File: config.mk
export PLATFORM = ihp-sg13g2
export DESIGN_NAME = icache_refill
export DESIGN_NICKNAME = d
export VERILOG_FILES = /design/src/rtl/icache_refill_pkg.sv /design/src/rtl/icache_line_asm.sv /design/src/rtl/icache_refill.sv
export SDC_FILE = /design/constraint.sdc
export NUM_CORES = 1
export LEC_CHECK = 0
export ABC_CLOCK_PERIOD_IN_PS = 1350
export BUFFER_PORTS_ARGS = -buffer_cell sg13g2_buf_1
export CAP_MARGIN = 0
export CORE_ASPECT_RATIO = 1.4
export CORE_MARGIN = 17
export CORE_UTILIZATION = 30
export CTS_CLUSTER_SIZE = 7
export DETAILED_ROUTE_END_ITERATION = 8
export GPL_ROUTABILITY_DRIVEN = 1
export PLACE_DENSITY = 0.51
export SLEW_MARGIN = 20
export SYNTH_ARGS = -nofsm -noshare
export SYNTH_HDL_FRONTEND = slang
export SYNTH_SLANG_ARGS = --single-unit
File: constraint.sdc
create_clock -name i_clk -period 1.35 [get_ports i_clk]
set_input_delay 0.2025 -clock i_clk [delete_from_list [all_inputs] [get_ports i_clk]]
set_output_delay 0.2025 -clock i_clk [all_outputs]
set_load 0.05 [all_outputs]
File: src/rtl/icache_refill_pkg.sv
// Shared address-split constants and refill FSM types for the instruction cache.
// The cache and its refill controller import this package so their address split always agrees.
package icache_refill_pkg;

   localparam int unsigned VIRT_ADDR_WIDTH         = 32;
   localparam int unsigned ICACHE_LINE_WIDTH       = 128;
   localparam int unsigned ICACHE_INDEX_WIDTH      = 6;
   localparam int unsigned ICACHE_BYTEINLINE_WIDTH = 4;
   localparam int unsigned ICACHE_TAG_WIDTH        =
      VIRT_ADDR_WIDTH - ICACHE_INDEX_WIDTH - ICACHE_BYTEINLINE_WIDTH;

   localparam int unsigned MEM_BEAT_WIDTH = 32;

   typedef enum logic [1:0] {
      StIdle,
      StReq,
      StBeats,
      StWrite
   } refill_state_e;

   function automatic int unsigned beats_per_line(input int unsigned line_w,
                                                  input int unsigned beat_w);
      return line_w / beat_w;
   endfunction

   // Counter width that stays legal when a line is a single beat.
   function automatic int unsigned cnt_width(input int unsigned n);
      return (n > 1) ? $clog2(n) : 1;
   endfunction

endpackage

File: src/rtl/icache_line_asm.sv
// Assembles memory read beats into one cache line, lowest address in slot 0.
// o_last flags the beat that completes the line.
module icache_line_asm
   import icache_refill_pkg::*;
#(
   parameter int unsigned LINE_W = ICACHE_LINE_WIDTH,
   parameter int unsigned BEAT_W = MEM_BEAT_WIDTH
) (
   input  logic              i_clk,
   input  logic              i_reset,
   input  logic              i_clear,
   input  logic              i_beat_valid,
   input  logic [BEAT_W-1:0] i_beat_data,
   output logic              o_last,
   output logic [LINE_W-1:0] o_line
);

   localparam int unsigned NumBeats = beats_per_line(LINE_W, BEAT_W);
   localparam int unsigned CntW     = cnt_width(NumBeats);
   localparam logic [CntW-1:0] LastCnt = CntW'(NumBeats - 1);

   logic [CntW-1:0]   r_cnt;
   logic [LINE_W-1:0] r_line;

   always_ff @(posedge i_clk) begin
      if (i_reset) begin
         r_cnt <= '0;
      end else if (i_clear) begin
         r_cnt <= '0;
      end else if (i_beat_valid) begin
         r_cnt <= (r_cnt == LastCnt) ? '0 : r_cnt + CntW'(1);
      end
   end

   // Data path is not reset; contents only matter once a full line is in.
   always_ff @(posedge i_clk) begin
      if (i_beat_valid) begin
         for (int unsigned k = 0; k < NumBeats; k++) begin
            if (r_cnt == CntW'(k)) begin
               r_line[k*BEAT_W +: BEAT_W] <= i_beat_data;
            end
         end
      end
   end

   assign o_last = i_beat_valid && (r_cnt == LastCnt);
   assign o_line = r_line;

endmodule

File: src/rtl/icache_refill.sv
// Instruction-cache miss handler: stalls fetch, reads the missing line from memory,
// and writes the assembled line with its index and tag into the cache fill port.
module icache_refill
   import icache_refill_pkg::*;
#(
   parameter int unsigned ADDR_W  = VIRT_ADDR_WIDTH,
   parameter int unsigned LINE_W  = ICACHE_LINE_WIDTH,
   parameter int unsigned BEAT_W  = MEM_BEAT_WIDTH,
   parameter int unsigned INDEX_W = ICACHE_INDEX_WIDTH,
   parameter int unsigned OFFS_W  = ICACHE_BYTEINLINE_WIDTH
) (
   input  logic                         i_clk,
   input  logic                         i_reset,
   input  logic                         i_miss,
   input  logic [ADDR_W-1:0]            i_miss_addr,
   output logic                         o_stall,
   output logic                         o_mem_req,
   output logic [ADDR_W-1:0]            o_mem_addr,
   input  logic                         i_mem_gnt,
   input  logic                         i_mem_rvalid,
   input  logic [BEAT_W-1:0]            i_mem_rdata,
   input  logic                         i_mem_err,
   output logic                         o_fill_en,
   output logic [INDEX_W-1:0]           o_fill_index,
   output logic [ADDR_W-INDEX_W-OFFS_W-1:0] o_fill_tag,
   output logic [LINE_W-1:0]            o_fill_data,
   output logic                         o_refill_err
);

   localparam int unsigned TAG_W = ADDR_W - INDEX_W - OFFS_W;
   localparam logic [ADDR_W-1:0] LineMask = {{(ADDR_W-OFFS_W){1'b1}}, {OFFS_W{1'b0}}};

   refill_state_e r_state;
   refill_state_e w_state_d;

   logic [ADDR_W-1:0] r_addr;
   logic              r_mem_req;
   logic              r_fill_en;
   logic              r_refill_err;

   logic              w_latch;
   logic              w_clear;
   logic              w_beat_valid;
   logic              w_last;
   logic              w_err_abort;
   logic [LINE_W-1:0] w_line;

   // Beats only count in BEATS; strays in other states never touch the buffer.
   assign w_beat_valid = (r_state == StBeats) && i_mem_rvalid;
   assign w_clear      = (r_state == StReq) && i_mem_gnt && !i_mem_err;

   icache_line_asm #(
      .LINE_W (LINE_W),
      .BEAT_W (BEAT_W)
   ) u_line_asm (
      .i_clk        (i_clk),
      .i_reset      (i_reset),
      .i_clear      (w_clear),
      .i_beat_valid (w_beat_valid),
      .i_beat_data  (i_mem_rdata),
      .o_last       (w_last),
      .o_line       (w_line)
   );

   always_comb begin
      w_state_d   = r_state;
      w_latch     = 1'b0;
      w_err_abort = 1'b0;
      unique case (r_state)
         StIdle: begin
            if (i_miss) begin
               w_latch   = 1'b1;
               w_state_d = StReq;
            end
         end
         StReq: begin
            if (i_mem_err) begin
               w_err_abort = 1'b1;
               w_state_d   = StIdle;
            end else if (i_mem_gnt) begin
               w_state_d = StBeats;
            end
         end
         StBeats: begin
            if (i_mem_err) begin
               w_err_abort = 1'b1;
               w_state_d   = StIdle;
            end else if (w_last) begin
               w_state_d = StWrite;
            end
         end
         StWrite: begin
            w_state_d = StIdle;
         end
         default: begin
            w_state_d = StIdle;
         end
      endcase
   end

   // Strobes are derived from the next state so they line up with the state they belong to.
   always_ff @(posedge i_clk) begin
      if (i_reset) begin
         r_state      <= StIdle;
         r_mem_req    <= 1'b0;
         r_fill_en    <= 1'b0;
         r_refill_err <= 1'b0;
      end else begin
         r_state      <= w_state_d;
         r_mem_req    <= (w_state_d == StReq);
         r_fill_en    <= (w_state_d == StWrite);
         r_refill_err <= w_err_abort;
      end
   end

   always_ff @(posedge i_clk) begin
      if (w_latch) begin
         r_addr <= i_miss_addr;
      end
   end

   assign o_stall      = (r_state == StIdle) ? i_miss : 1'b1;
   assign o_mem_req    = r_mem_req;
   assign o_mem_addr   = r_addr & LineMask;
   assign o_fill_en    = r_fill_en;
   assign o_fill_index = r_addr[OFFS_W +: INDEX_W];
   assign o_fill_tag   = r_addr[ADDR_W-1 -: TAG_W];
   assign o_fill_data  = w_line;
   assign o_refill_err = r_refill_err;

endmodule

File: ihp-sg13g2_excerpts/config.mk
# Some lines of ihp-sg13g2/config.mk
# A value set with ?= is a default, which the design's own settings replace.
export DONT_USE_CELLS += \
sg13g2_lgcp_1 \
sg13g2_sighold \
sg13g2_slgcp_1 \
sg13g2_dfrbp_2
export MIN_ROUTING_LAYER    ?= Metal2
export MAX_ROUTING_LAYER    ?= Metal5
File: ihp-sg13g2_excerpts/tech.lef
# Some lines of ihp-sg13g2/lef/sg13g2_tech.lef
LAYER Metal2
  TYPE ROUTING ;
  DIRECTION VERTICAL ;
  PITCH 0.48 ;
  WIDTH 0.20 ;
END Metal2
LAYER Metal3
  TYPE ROUTING ;
  DIRECTION HORIZONTAL ;
  PITCH 0.42 ;
  WIDTH 0.20 ;
END Metal3
LAYER Metal4
  TYPE ROUTING ;
  DIRECTION VERTICAL ;
  PITCH 0.48 ;
  WIDTH 0.20 ;
END Metal4
LAYER Metal5
  TYPE ROUTING ;
  DIRECTION HORIZONTAL ;
  PITCH 0.42 ;
  WIDTH 0.20 ;
END Metal5
# Some lines of ihp-sg13g2/lef/sg13g2_stdcell.lef
SITE CoreSite
  CLASS CORE ;
  SIZE 0.48 BY 3.78 ;
END CoreSite
File: ihp-sg13g2_excerpts/setRC.tcl
# Some lines of ihp-sg13g2/setRC.tcl
# Resistance in kohm and capacitance in pF, per um of wire. Final timing uses extracted values instead.
set_layer_rc -layer Metal2 -resistance 2.53519E-03 -capacitance 1.69121E-04
set_layer_rc -layer Metal3 -resistance 1.54329E-03 -capacitance 1.82832E-04
set_layer_rc -layer Metal4 -resistance 6.31424E-04 -capacitance 1.66454E-04
set_layer_rc -layer Metal5 -resistance 6.84051E-04 -capacitance 8.57431E-05
set_wire_rc -signal -resistance 2.07259E-03 -capacitance 1.73072E-04
set_wire_rc -clock -resistance 2.48603E-03 -capacitance 1.44812E-04
File: ihp-sg13g2_excerpts/cells.lib
/* Parts of the Liberty data used for synthesis and timing (excerpt, values as in the source). It
   holds, for a selection of cell families, the type with the most total area after synthesis (run
   1). Some cells of the worst setup path after synthesis (run 1) are included. Some of that path's
   arcs have their delay table, in full. Further tables are examples, with their first few index
   points only. Other cells, attributes and tables are omitted. */
/* ihp-sg13g2/lib/sg13g2_stdcell_typ_1p20V_25C.lib */
library (sg13g2_stdcell_typ_1p20V_25C) {
  delay_model : table_lookup;
  capacitive_load_unit (1,pf);
  leakage_power_unit : "1pW";
  time_unit : "1ns";
  voltage_unit : "1V";
  nom_temperature : 25;
  nom_voltage : 1.2;
  operating_conditions (sg13g2_stdcell_typ_1p20V_25C) {
    process : 1;
    temperature : 25;
    voltage : 1.2;
  }
  lu_table_template (TIMING_DELAY_7x7ds1) {
    variable_1 : input_net_transition;
    variable_2 : total_output_net_capacitance;
  }
  power_lut_template (passive_POWER_7x1ds1) {
    variable_1 : input_transition_time;
  }
  cell (sg13g2_buf_1) {
    area : 7.2576;
    cell_leakage_power : 110.317;
    pin (X) {
      direction : "output";
      function : "A";
    }
    pin (A) {
      direction : "input";
      capacitance : 0.00226339;
      rise_capacitance : 0.00229273;
      fall_capacitance : 0.00223405;
    }
  }
  cell (sg13g2_buf_4) {
    area : 14.5152;
    pin (X) {
      direction : "output";
      function : "A";
      timing () {
        related_pin : "A";
        timing_sense : positive_unate;
        timing_type : combinational;
        cell_fall (TIMING_DELAY_7x7ds1) {
          index_1 ("0.0186, 0.0966, 0.174, 0.3294, 0.6408, 1.263, 2.5074");
          index_2 ("0.001, 0.0936, 0.156, 0.2592, 0.432, 0.72, 1.2");
          values ( \
            "0.0624446, 0.126646, 0.162059, 0.219971, 0.3164, 0.47678, 0.744084", \
            "0.0998451, 0.165055, 0.200625, 0.258456, 0.354944, 0.515315, 0.782426", \
            "0.124525, 0.191821, 0.227359, 0.285247, 0.381483, 0.541902, 0.809068", \
            "0.159644, 0.231784, 0.267445, 0.325087, 0.421314, 0.581694, 0.848629", \
            "0.206049, 0.287523, 0.324136, 0.381138, 0.476863, 0.636349, 0.903047", \
            "0.260422, 0.356317, 0.393672, 0.451581, 0.546171, 0.704788, 0.970741", \
            "0.316414, 0.433542, 0.476436, 0.536923, 0.632485, 0.792146, 1.05667" \
          );
        }
      }
    }
    pin (A) {
      direction : "input";
      capacitance : 0.00370215;
      rise_capacitance : 0.0038592;
      fall_capacitance : 0.00354511;
    }
  }
  cell (sg13g2_dfrbpq_1) {
    area : 48.9888;
    cell_leakage_power : 510.516;
    pin (Q) {
      direction : "output";
      function : "IQ";
      timing () {
        related_pin : "CLK";
        timing_sense : non_unate;
        timing_type : rising_edge;
        cell_fall (TIMING_DELAY_7x7ds1) {
          index_1 ("0.0186, 0.0966, 0.174, 0.3294, 0.6408, 1.263, 2.5074");
          index_2 ("0.001, 0.0234, 0.039, 0.0648, 0.108, 0.18, 0.3");
          values ( \
            "0.154285, 0.209118, 0.243731, 0.300859, 0.396453, 0.555453, 0.820278", \
            "0.191894, 0.246853, 0.281603, 0.338701, 0.434144, 0.593605, 0.857955", \
            "0.217177, 0.272107, 0.306819, 0.363899, 0.459339, 0.618299, 0.883161", \
            "0.253708, 0.308658, 0.343414, 0.400468, 0.495945, 0.654813, 0.919667", \
            "0.304544, 0.359502, 0.394272, 0.451322, 0.546755, 0.705678, 0.97054", \
            "0.373717, 0.428682, 0.463415, 0.520528, 0.615938, 0.774976, 1.03977", \
            "0.460282, 0.51517, 0.549932, 0.607023, 0.702482, 0.861511, 1.12629" \
          );
        }
      }
    }
    pin (CLK) {
      direction : "input";
      capacitance : 0.00276968;
      rise_capacitance : 0.00296935;
      fall_capacitance : 0.00253673;
      internal_power () {
        rise_power (passive_POWER_7x1ds1) {
          index_1 ("0.0186, 0.0966");
          values ( \
            "0.0110468, 0.0106605" \
          );
        }
      }
    }
    pin (D) {
      direction : "input";
      capacitance : 0.00141962;
      rise_capacitance : 0.00140953;
      fall_capacitance : 0.00142972;
    }
    pin (RESET_B) {
      direction : "input";
      capacitance : 0.00508666;
      rise_capacitance : 0.00509659;
      fall_capacitance : 0.00507838;
    }
    ff (IQ,IQN) {
      clear : "RESET_B'";
      clocked_on : "CLK";
      next_state : "D";
    }
  }
  cell (sg13g2_mux2_1) {
    area : 18.144;
    cell_leakage_power : 246.339;
    pin (X) {
      direction : "output";
      function : "(!S*A0)+(S*A1)";
    }
    pin (A0) {
      direction : "input";
      capacitance : 0.00278055;
      rise_capacitance : 0.00282301;
      fall_capacitance : 0.00273808;
    }
    pin (A1) {
      direction : "input";
      capacitance : 0.00288461;
      rise_capacitance : 0.0029269;
      fall_capacitance : 0.00284232;
    }
    pin (S) {
      direction : "input";
      capacitance : 0.00505031;
      rise_capacitance : 0.00509659;
      fall_capacitance : 0.00500403;
    }
  }
}
---- The excerpt's cells in the synthesized netlist (run 1) ----
cells by type
  library cell                   count  area of all instances (um^2)
  dfrbpq_1                       163    7,985.2
  mux2_1                         150    2,721.6
  buf_1                          32     232.2
  buf_4                          1      14.5
  types not in the excerpt (20)  55     716.7
  all cells                      401    11,670.2

---- Slew, load and delay along the worst setup path after synthesis (run 1) ----
Ideal clock, no wire load.
launch
  path type ............................... reg-to-reg
  clock arrival at the launching flip-flop .. 0.0000 ns
arc by arc
  library cell  pins      transitions   input transition (ns)  output load (pF)  cell delay (ns)
  dfrbpq_1      CLK to Q  rise to fall  0.0000                 0.0217            0.1960
  nand3b_1      A_N to Y  fall to fall  0.0738                 0.0036            0.1142
  buf_4         A to X    fall to fall  0.0609                 0.0268            0.1008
  nor3_2        C to Y    fall to rise  0.0364                 0.0363            0.2124
  buf_8         A to X    rise to rise  0.2591                 0.0510            0.1588
  mux2_1        S to X    rise to fall  0.0483                 0.0014            0.1526
end of the path
  arrival ................................. 0.9347 ns
  data required time ...................... 1.2266 ns
  slack ................................... 0.2919 ns

==> impl_metrics.yaml, run 1 <==
cells_and_area:
  final_core_utilization_pct: 42.82
  fin_area_mm2: 0.01640
  most-common-layout-cells: "sg13g2_buf_1, sg13g2_dfrbpq_1, sg13g2_tiehi"
  layout-drive-gt1-share_pct: 8.706
  ff_latch_area_mm2: 0.007985
  final_antenna_diode_count: 0
  nets: 942
  multiInputGateArea_mm2: 0.003126
  layout.cells.most_common: "sg13g2_buf_1"
  fill_cells: 2263
  area_growth_pct: 40.52
  finish.cell_count_without_fillers: 873
yosys:
  synthesis.yosys.warnings: 1
  yosysSeqAreaShare_pct: 68.42
  synth_cells: 401
  synth_area_mm2: 0.01167
  ys.flop_type: "sg13g2_dfrbpq_1"
  ys_types: 24
  syn_avg_cell_area_um2: 29.10
  synth-seq-cells: 163
placed_design:
  gp_congestion: 0.5876
  dp.cells: 798
  post_dp_cell_area_mm2: 0.01450
  place.port_buffers: 253
  place_hpwl_um: 20400
route:
  via_count: 4205
  first_iter_violations: 100
  drc_errors: 0
  route.antenna.remaining_nets: 0
  route.metal3.wl_um: 12380
  drt_wl_total_um: 25690
  avgViaCountPerCell: 4.817
  detailroute.wirelength.metal4_um: 90
  drt_first_pass_iters: 4
  detail_route.wirelength.metal2_um: 13220
  wl_per_cell_um: 29.43
floorplan:
  die_height_um: 267.4
  core_area_mm2: 0.03829
  number_of_top_level_design_ports: 262
  total_die_area_mm2: 0.05366
  num_tap_cells: 0
  num_rows: 61
  initial_utilization_pct: 30.47
  chipWidth_um: 200.7
worst_setup_path:
  worstSetupStartpoint: "r_state[1]"
  worst-endpoint-required_ns: 1.60
  r2r.worst_path.cells: 5
  r2r-start: "r_state[1]"
  ff2ff_setup_slack_ns: 0.1
  worstSetupStartpointType: "register"
  crit_path_end: "u_line_asm.o_line[64]"
  path_max_fanout: 7
  timing_worst_setup_path_type: "register to register"
  crit_arrival_ns: 1.50
  reg2reg_to: "u_line_asm.o_line[64]"
  critPathCaptureType: "register"
outcome:
  violations: "fanout limit"
  status: "finished, violations left"
clock_network:
  later_pin_clock_latency_in_the_skew_report_ns: 0.38
  clk_root_buffer_cell: "sg13g2_buf_8"
  clk_transition_reported_paths_ns: 0.03
  cts-buffers-inserted: 49
  tritoncts: "done"
  clkSinkCount: 163
  post_cts_resize_count: 0
  clockBufferDepth: 3
  h-tree-depth: 5
timing:
  rsz0062_at_grt: "no"
  timing.final.setup_violations: 0
  finalHoldViolCount: 0
  slew_headroom_pct: 88.70
  layout_worst_path_cycle_share_pct: 92.67
  clock_skew_ns: 0.009520
  worst_pin_slew_ns: 0.2833
  timing.setup.tns_ns: 0
  report.final.slew_viol_count: 0
  timing.final.crit_period_ns: 1.251
  pins_over_their_fanout_limit: 1
  fmax_mhz: 799.4
global_routing:
  first_global_vias: 4875
  grt_start_max_net_pins: 17
  grt_pass1_wl_um: 37890
  remaining_global_route_overflow: 0
  initial_antenna_violation_count: 0
  globalRouteTotalUtil_pct: 6.387
job:
  drv_cap: 0
pwr:
  vdd_ir_drop_max_v: 0.007636
  p_per_area_mw_per_mm2: 833.7
  power_leakage_nw: 1474
worst_hold_path:
  min_delay_path_depth: 2
  worst_hold_path_type: "input pin to register"
report_power, final:
part           internal (mW)  switching [mW]  total (mW)
combinational          0.392            1.08        1.47
clock                   3.52            1.57        5.09
sequential              6.97           0.135        7.11
total                   10.9            2.79        13.7
state kept, by name (all words and copies together) (netlist names):
signal             count
r_addr                28
o_refill_err           1
u_line_asm.r_cnt       2
r_state                2
u_line_asm.o_line    128
o_mem_req              1
o_fill_en              1
cells by family after synthesis:
group	count (synthesis)	share of synthesized area, %
DFF	163	68.42
and+or+nand+nor	20	1.803
buffers and inverters	53	4.664
other	2	0.1244
xor gates and xnor gates	2	0.2488
muxes	156	24.35
AOI/OAI and AO/OA	5	0.3887
stage by stage:
| step | hold WS (ns) | worst slack (ns) | power, mW |
|---|---|---|---|
| finish | 0.02612 | 0.09899 | 13.67 |
| global route | 0.002751 | 0.02816 | 14.11 |
| CTS | 0.002998 | 0.08678 | 13.78 |
| detailed placement | 0.3085 | 0.07085 | 8.600 |
| global placement | 0.3067 | 0.1083 | 8.586 |
| floorplan | 0.2930 | 0.2919 | 8.220 |
synth_stat cells (2+ instances only):
library cell	instances	area, um2
sg13g2_a21oi_1	2	18.14
sg13g2_buf_1	32	232.2
sg13g2_buf_2	7	63.50
sg13g2_buf_8	9	212.3
sg13g2_dfrbpq_1	163	7985
sg13g2_inv_1	4	21.77
sg13g2_mux2_1	150	2722
sg13g2_mux2_2	6	119.8
sg13g2_nand3b_1	2	25.40
sg13g2_nor2_1	5	36.29
sg13g2_nor2b_1	3	27.22
sg13g2_nor3_2	3	48.99
sg13g2_o21ai_1	3	27.22
sg13g2_or2_1	2	18.14
per-layer routing:
metal,global-route usage [%],vias up,part of all wire (%)
Metal1,-,2287,-
Metal2,14.73,1898,51
Metal3,11.09,20,48
Metal4,0,0,0.35
Metal5,0,-,0
timing repair:
action,in CTS,in global routing
hold buffers,20,3
setup buffers,0,0
hold endpoints to repair,20,3
worst max-delay path, cell delays in order (launching register included):
cell and delay (ns):
sg13g2_dfrbpq_1 0.23, sg13g2_nand3b_1 0.23, sg13g2_nor3_2 0.18, sg13g2_buf_8 0.13, sg13g2_buf_2 0.15, sg13g2_mux2_2 0.21
area by class of cell:
cell class / count / share of cell area (%)
Sequential cell: 163 / 48.69
Clock buffer: 49 / 9.172
Clock inverter: 3 / 0.09958
Inverter: 4 / 0.1328
Tie cell: 167 / 7.391
Timing Repair Buffer: 304 / 15.45
Multi-Input combinational cell: 183 / 19.06
how the worst min path moves through the flow:
stage               slack, ns               endpoint             startpoint
finish                   0.03              r_addr[4]         i_miss_addr[4]
global route            0.003              r_addr[4]         i_miss_addr[4]
CTS                     0.003              r_addr[8]         i_miss_addr[8]
detailed placement       0.31  u_line_asm.o_line[68]  u_line_asm.o_line[68]
global placement         0.31  u_line_asm.o_line[54]  u_line_asm.o_line[54]
floorplan                0.29           o_refill_err              i_mem_err
No activity file was read; power rests on OpenSTA's default activity.
==> run 2: changes to the inputs <==
CORE_UTILIZATION = 51   (was 30)
CTS_BUF_LIST = sg13g2_buf_2 sg13g2_buf_4 sg13g2_buf_8   (was not set)
PLACE_DENSITY = 0.82   (was 0.51)
==> run 2 against run 1 <==
Effect of this change:
- the flow still finishes with violations (fanout limit)
- critical path depth increased by 1
- sequential power hardly changed
- via count up 0.88%
- power decreased by 7.8%
- largest cell class unchanged
- combinational power about the same
==> impl_metrics.yaml, run 2 (synthesis results as in run 1) <==
cells_and_area:
  final_antenna_diode_count: 0
  layout.cells.most_common: "sg13g2_buf_1"
  most-common-layout-cells: "sg13g2_buf_1, sg13g2_dfrbpq_1, sg13g2_tiehi"
  largest_register_ffs: 128
  area_growth_pct: 34.48
  layout-drive-gt1-share_pct: 9.006
  fill_cells: 910
  nets: 924
worst_setup_path:
  r2r-start: "r_state[1]"
  critPathCaptureType: "register"
  reg2reg_to: "u_line_asm.o_line[105]"
  crit_arrival_ns: 1.39
  path_max_fanout: 8
  ff2ff_setup_slack_ns: 0.14
  worstSetupStartpointType: "register"
  r2r.worst_path.cells: 6
  worst-endpoint-required_ns: 1.53
  timing_worst_setup_path_type: "register to register"
placed_design:
  place.port_buffers: 253
  dp_worst_setup_slack_ns: 0.04912
  gp_congestion: 0.6807
  place_hpwl_um: 20170
clock_network:
  post_cts_resize_count: 0
  post-cts-setup-buffers: 0
  tritoncts: "done"
  cts-buffers-inserted: 49
  clk_root_buffer_cell: "sg13g2_buf_8"
  h-tree-depth: 5
  clkSinkCount: 163
  clk_transition_reported_paths_ns: 0.03
  later_pin_clock_latency_in_the_skew_report_ns: 0.30
  cts_hold_buf: 0
  clockBufferDepth: 3
route:
  drc_errors: 0
  drt_first_pass_iters: 4
  drt_wl_total_um: 24760
  avgViaCountPerCell: 4.961
  via_count: 4242
  route.antenna.remaining_nets: 0
  wl_per_cell_um: 28.96
  first_iter_violations: 155
worst_hold_path:
  min_delay_path_depth: 2
  hold_path_endpoint: "r_addr[5]"
  worst_hold_path_type: "input pin to register"
  worstHoldStart: "i_miss_addr[5]"
floorplan:
  num_rows: 46
  total_die_area_mm2: 0.03447
  die_height_um: 213.0
  number_of_top_level_design_ports: 262
  num_tap_cells: 0
  core_area_mm2: 0.02212
  chipWidth_um: 161.8
  initial_utilization_pct: 52.76
timing:
  slew_headroom_pct: 89.41
  timing.final.setup_violations: 0
  pins_over_their_fanout_limit: 1
  timing.final.ws_setup_ns: 0.1390
  report.final.slew_viol_count: 0
  finalHoldViolCount: 0
  finalHoldWorstSlack_ns: 0.09530
  timing.final.crit_period_ns: 1.211
  layout_worst_path_cycle_share_pct: 89.70
  worst_pin_slew_ns: 0.2656
  timing.setup.tns_ns: 0
  rsz0062_at_grt: "no"
  fmax_mhz: 825.8
  clock_skew_ns: 0.007887
global_routing:
  first_global_vias: 4626
  grt_pass1_wl_um: 36420
  globalRouteTotalUtil_pct: 9.721
  grt_start_max_net_pins: 17
  remaining_global_route_overflow: 0
  initial_antenna_violation_count: 0
pwr:
  power_mw: 12.60
  power_leakage_nw: 518.5
  p_per_area_mw_per_mm2: 803.0
  vdd_ir_drop_max_v: 0.009594
job:
  drv_cap: 0
outcome:
  violations: "fanout limit"
  status: "finished, violations left"
run 2: changes by cell type in the layout (fill, tap and decap cells not counted), sizes merged:
cell	previous run	this run
buf	330	335
dlygate4sd3	23	0
run 2: final cells by class:
cell class / count / area [um2] / area share (%)
flip-flops and latches: 163 / 7985 / 50.88
multi-input cells: 183 / 3126 / 19.92
clock buffers: 49 / 1156 / 7.364
tie cells: 167 / 1212 / 7.723
repair buffers: 286 / 2177 / 13.87
inverters: 4 / 21.77 / 0.1387
clock inverters: 3 / 16.33 / 0.1040
run 2: critical path, cell delays in order, from the launching register on:
cell	delay [ns]
sg13g2_dfrbpq_1	0.23
sg13g2_nand3b_1	0.13
sg13g2_buf_4	0.12
sg13g2_nor3_2	0.08
sg13g2_buf_1	0.16
sg13g2_buf_2	0.18
sg13g2_mux2_1	0.19
run 2: worst max-delay path by stage:
stage	start	to	cells after the start
3_5_place_dp	i_mem_rvalid	u_line_asm.o_line[105]	6
4_1_cts	r_state[1]	u_line_asm.o_line[105]	5
5_1_grt	r_state[0]	u_line_asm.o_line[51]	6
6_report	r_state[1]	u_line_asm.o_line[105]	6
3_3_place_gp	i_mem_rvalid	u_line_asm.o_line[104]	6
2_1_floorplan	r_state[0]	u_line_asm.o_line[100]	5
run 2: routing by layer:
layer / GRT usage [%] / wire, um / up-vias
Metal3: 14.15 / 10340 / 65
Metal5: 0 / 0 / -
Metal4: 0 / 546 / 0
Metal1: - / - / 2244
Metal2: 26.10 / 13870 / 1933
run 2: per-stage QoR:
stage          utilization (%)  area (um2)  instances
2_1_floorplan                -       12870        566
3_3_place_gp             65.56       14500        801
3_5_place_dp             65.56       14500        801
4_1_cts                  70.86       15670        853
5_1_grt                  70.96       15690        855
6_report                 70.96       15690        855
run 2: power by group:
group | internal, mW | switching [mW] | total (mW)
Combinational | 0.354 | 1.10 | 1.45
Sequential | 6.97 | 0.142 | 7.12
Clock | 2.66 | 1.38 | 4.03
Total | 9.98 | 2.62 | 12.6
==> run 3: changes to the inputs <==
CORE_ASPECT_RATIO = not set   (was 1.4)
==> run 3 against run 2 <==
Effect of this change:
- the flow still finishes with violations (fanout limit)
- critical endpoint is now u_line_asm.o_line[42]
- sequential power hardly changed
- non-clock buffer count is 3 lower
- first-iteration DRC count is 2.6% higher
- wire length is 2.3% lower
- clock power is 1% higher
- sequential share of layout area is 0.076 points lower
- largest cell class unchanged
- die area is 0.42% lower
- final cell count is 0.35% lower
- flip-flop and latch count stayed put
- global-route usage is 0.28 points lower
==> impl_metrics.yaml, run 3 (synthesis results as in run 1) <==
global_routing:
  first_global_vias: 4771
  grt_start_max_net_pins: 17
  remaining_global_route_overflow: 0
  grt_pass1_wl_um: 35760
  initial_antenna_violation_count: 0
  globalRouteTotalUtil_pct: 9.440
timing:
  layout_worst_path_cycle_share_pct: 90.30
  rsz0062_at_grt: "no"
  pins_over_their_fanout_limit: 1
  timing.final.crit_period_ns: 1.219
  report.final.slew_viol_count: 0
  clock_skew_ns: 0.006986
  timing.final.setup_violations: 0
  timing.setup.tns_ns: 0
  slew_headroom_pct: 89.61
  worst_pin_slew_ns: 0.2605
  finalHoldViolCount: 0
  fmax_mhz: 820.3
floorplan:
  chipWidth_um: 185.3
  core_area_mm2: 0.02222
  initial_utilization_pct: 52.52
  total_die_area_mm2: 0.03433
  number_of_top_level_design_ports: 262
  num_rows: 39
  die_height_um: 185.3
  num_tap_cells: 0
job:
  drv_cap: 0
worst_setup_path:
  critical_path_depth: 6
  cpPeakStageDelay_ns: 0.18
  path_max_fanout: 8
  r2r.worst_path.cells: 6
  timing_worst_setup_path_type: "register to register"
  worst-endpoint-required_ns: 1.53
  worstSetupStartpointType: "register"
  critical_path.n_buffers_inverters: 3
  crit_chain: "buf_1 > nor2b_1 > nand4_1 > buf_4 > buf_2 > mux2_1"
  ff2ff_setup_slack_ns: 0.13
  crit_arrival_ns: 1.40
  critPathCaptureType: "register"
  reg2reg_to: "u_line_asm.o_line[42]"
  path_delay_family: "buffers and inverters"
  r2r-start: "r_state[1]"
  cp_slowest_cell: "sg13g2_dfrbpq_1"
placed_design:
  place_hpwl_um: 19190
  gp_congestion: 0.5965
  place.port_buffers: 253
route:
  avgViaCountPerCell: 4.894
  drc_errors: 0
  first_iter_violations: 159
  route.antenna.remaining_nets: 0
  via_count: 4170
  route.metal3.wl_um: 10800
  drt_wl_total_um: 24190
  drt_first_pass_iters: 4
  wl_per_cell_um: 28.39
  detailroute.wirelength.metal4_um: 257
  detail_route.wirelength.metal2_um: 13130
clock_network:
  h-tree-depth: 5
  later_pin_clock_latency_in_the_skew_report_ns: 0.30
  post-cts-setup-buffers: 0
  post_cts_resize_count: 0
  cts_hold_buf: 0
  cts-buffers-inserted: 49
  clk_transition_reported_paths_ns: 0.03
  clkSinkCount: 163
  clockBufferDepth: 3
  tritoncts: "done"
  clk_root_buffer_cell: "sg13g2_buf_8"
cells_and_area:
  final_antenna_diode_count: 0
  nets: 921
  area_growth_pct: 34.69
  largest_register_ffs: 128
  most-common-layout-cells: "sg13g2_buf_1, sg13g2_dfrbpq_1, sg13g2_tiehi"
  layout-drive-gt1-share_pct: 9.155
  final_core_utilization_pct: 70.74
  layout.cells.most_common: "sg13g2_buf_1"
pwr:
  p_per_area_mw_per_mm2: 802.4
  power_frac_seq_pct: 56.3
  cell_internal_power_dissipation_mw: 9.988
  power_frac_comb_pct: 11.4
  vdd_ir_drop_max_v: 0.01070
  power_leakage_nw: 523.1
  power.switching_fraction_pct: 20.81
  clock_power_share_pct: 32.2
  power.net_switching_mw: 2.624
worst_hold_path:
  worst_hold_path_type: "input pin to register"
  hold_path_endpoint: "r_addr[7]"
  worstHoldStart: "i_miss_addr[7]"
  min_delay_path_depth: 2
outcome:
  status: "finished, violations left"
  violations: "fanout limit"
## run 3: metrics by stage
stage                     setup slack, ns  cells  instance area, um2  total power [mW]  hold WS (ns)
after global placement            0.09764    800               14540             8.562        0.3062
after CTS                         0.09275    852               15710             12.67       0.07109
after global routing            0.0004314    852               15720             12.97       0.06066
final                              0.1309    852               15720             12.61       0.08604
after floorplan                    0.2919    566               12870             8.220        0.2930
after detailed placement          0.08163    800               14540             8.592        0.3081
## run 3: cell type report
class | count | area [um2]
multi-input combinational | 183 | 3126
inverter | 4 | 21.77
clock buffer | 49 | 1156
timing repair buffer | 283 | 2201
tie | 167 | 1212
fill | 923 | 6501
sequential | 163 | 7985
clock inverter | 3 | 16.33
## run 3: power by group through the flow
stage / sequential (mW) / combinational [mW] / clock (mW)
finish: 7.10 / 1.44 / 4.07
global route: 7.13 / 1.51 / 4.33
CTS: 7.11 / 1.44 / 4.12
detailed placement: 7.16 / 1.44 / 0
global placement: 7.14 / 1.42 / 0
floorplan: 7.68 / 0.539 / 0
## run 3: how the worst max path moves through the flow
stage	start	end	slack, ns
floorplan	r_state[0]	u_line_asm.o_line[100]	0.29
global placement	i_mem_rvalid	u_line_asm.o_line[31]	0.1
detailed placement	i_mem_rvalid	u_line_asm.o_line[126]	0.08
CTS	r_state[1]	u_line_asm.o_line[47]	0.09
global route	r_state[1]	u_line_asm.o_line[42]	0.0004
finish	r_state[1]	u_line_asm.o_line[42]	0.13
## run 3: routing by layer
| layer | vias up | part of all wire (%) | global-route usage (%) |
|---|---|---|---|
| Metal5 | - | 0 | 0 |
| Metal4 | 0 | 1.1 | 0.1176 |
| Metal3 | 30 | 45 | 14.92 |
| Metal2 | 1907 | 54 | 23.65 |
| Metal1 | 2233 | - | - |
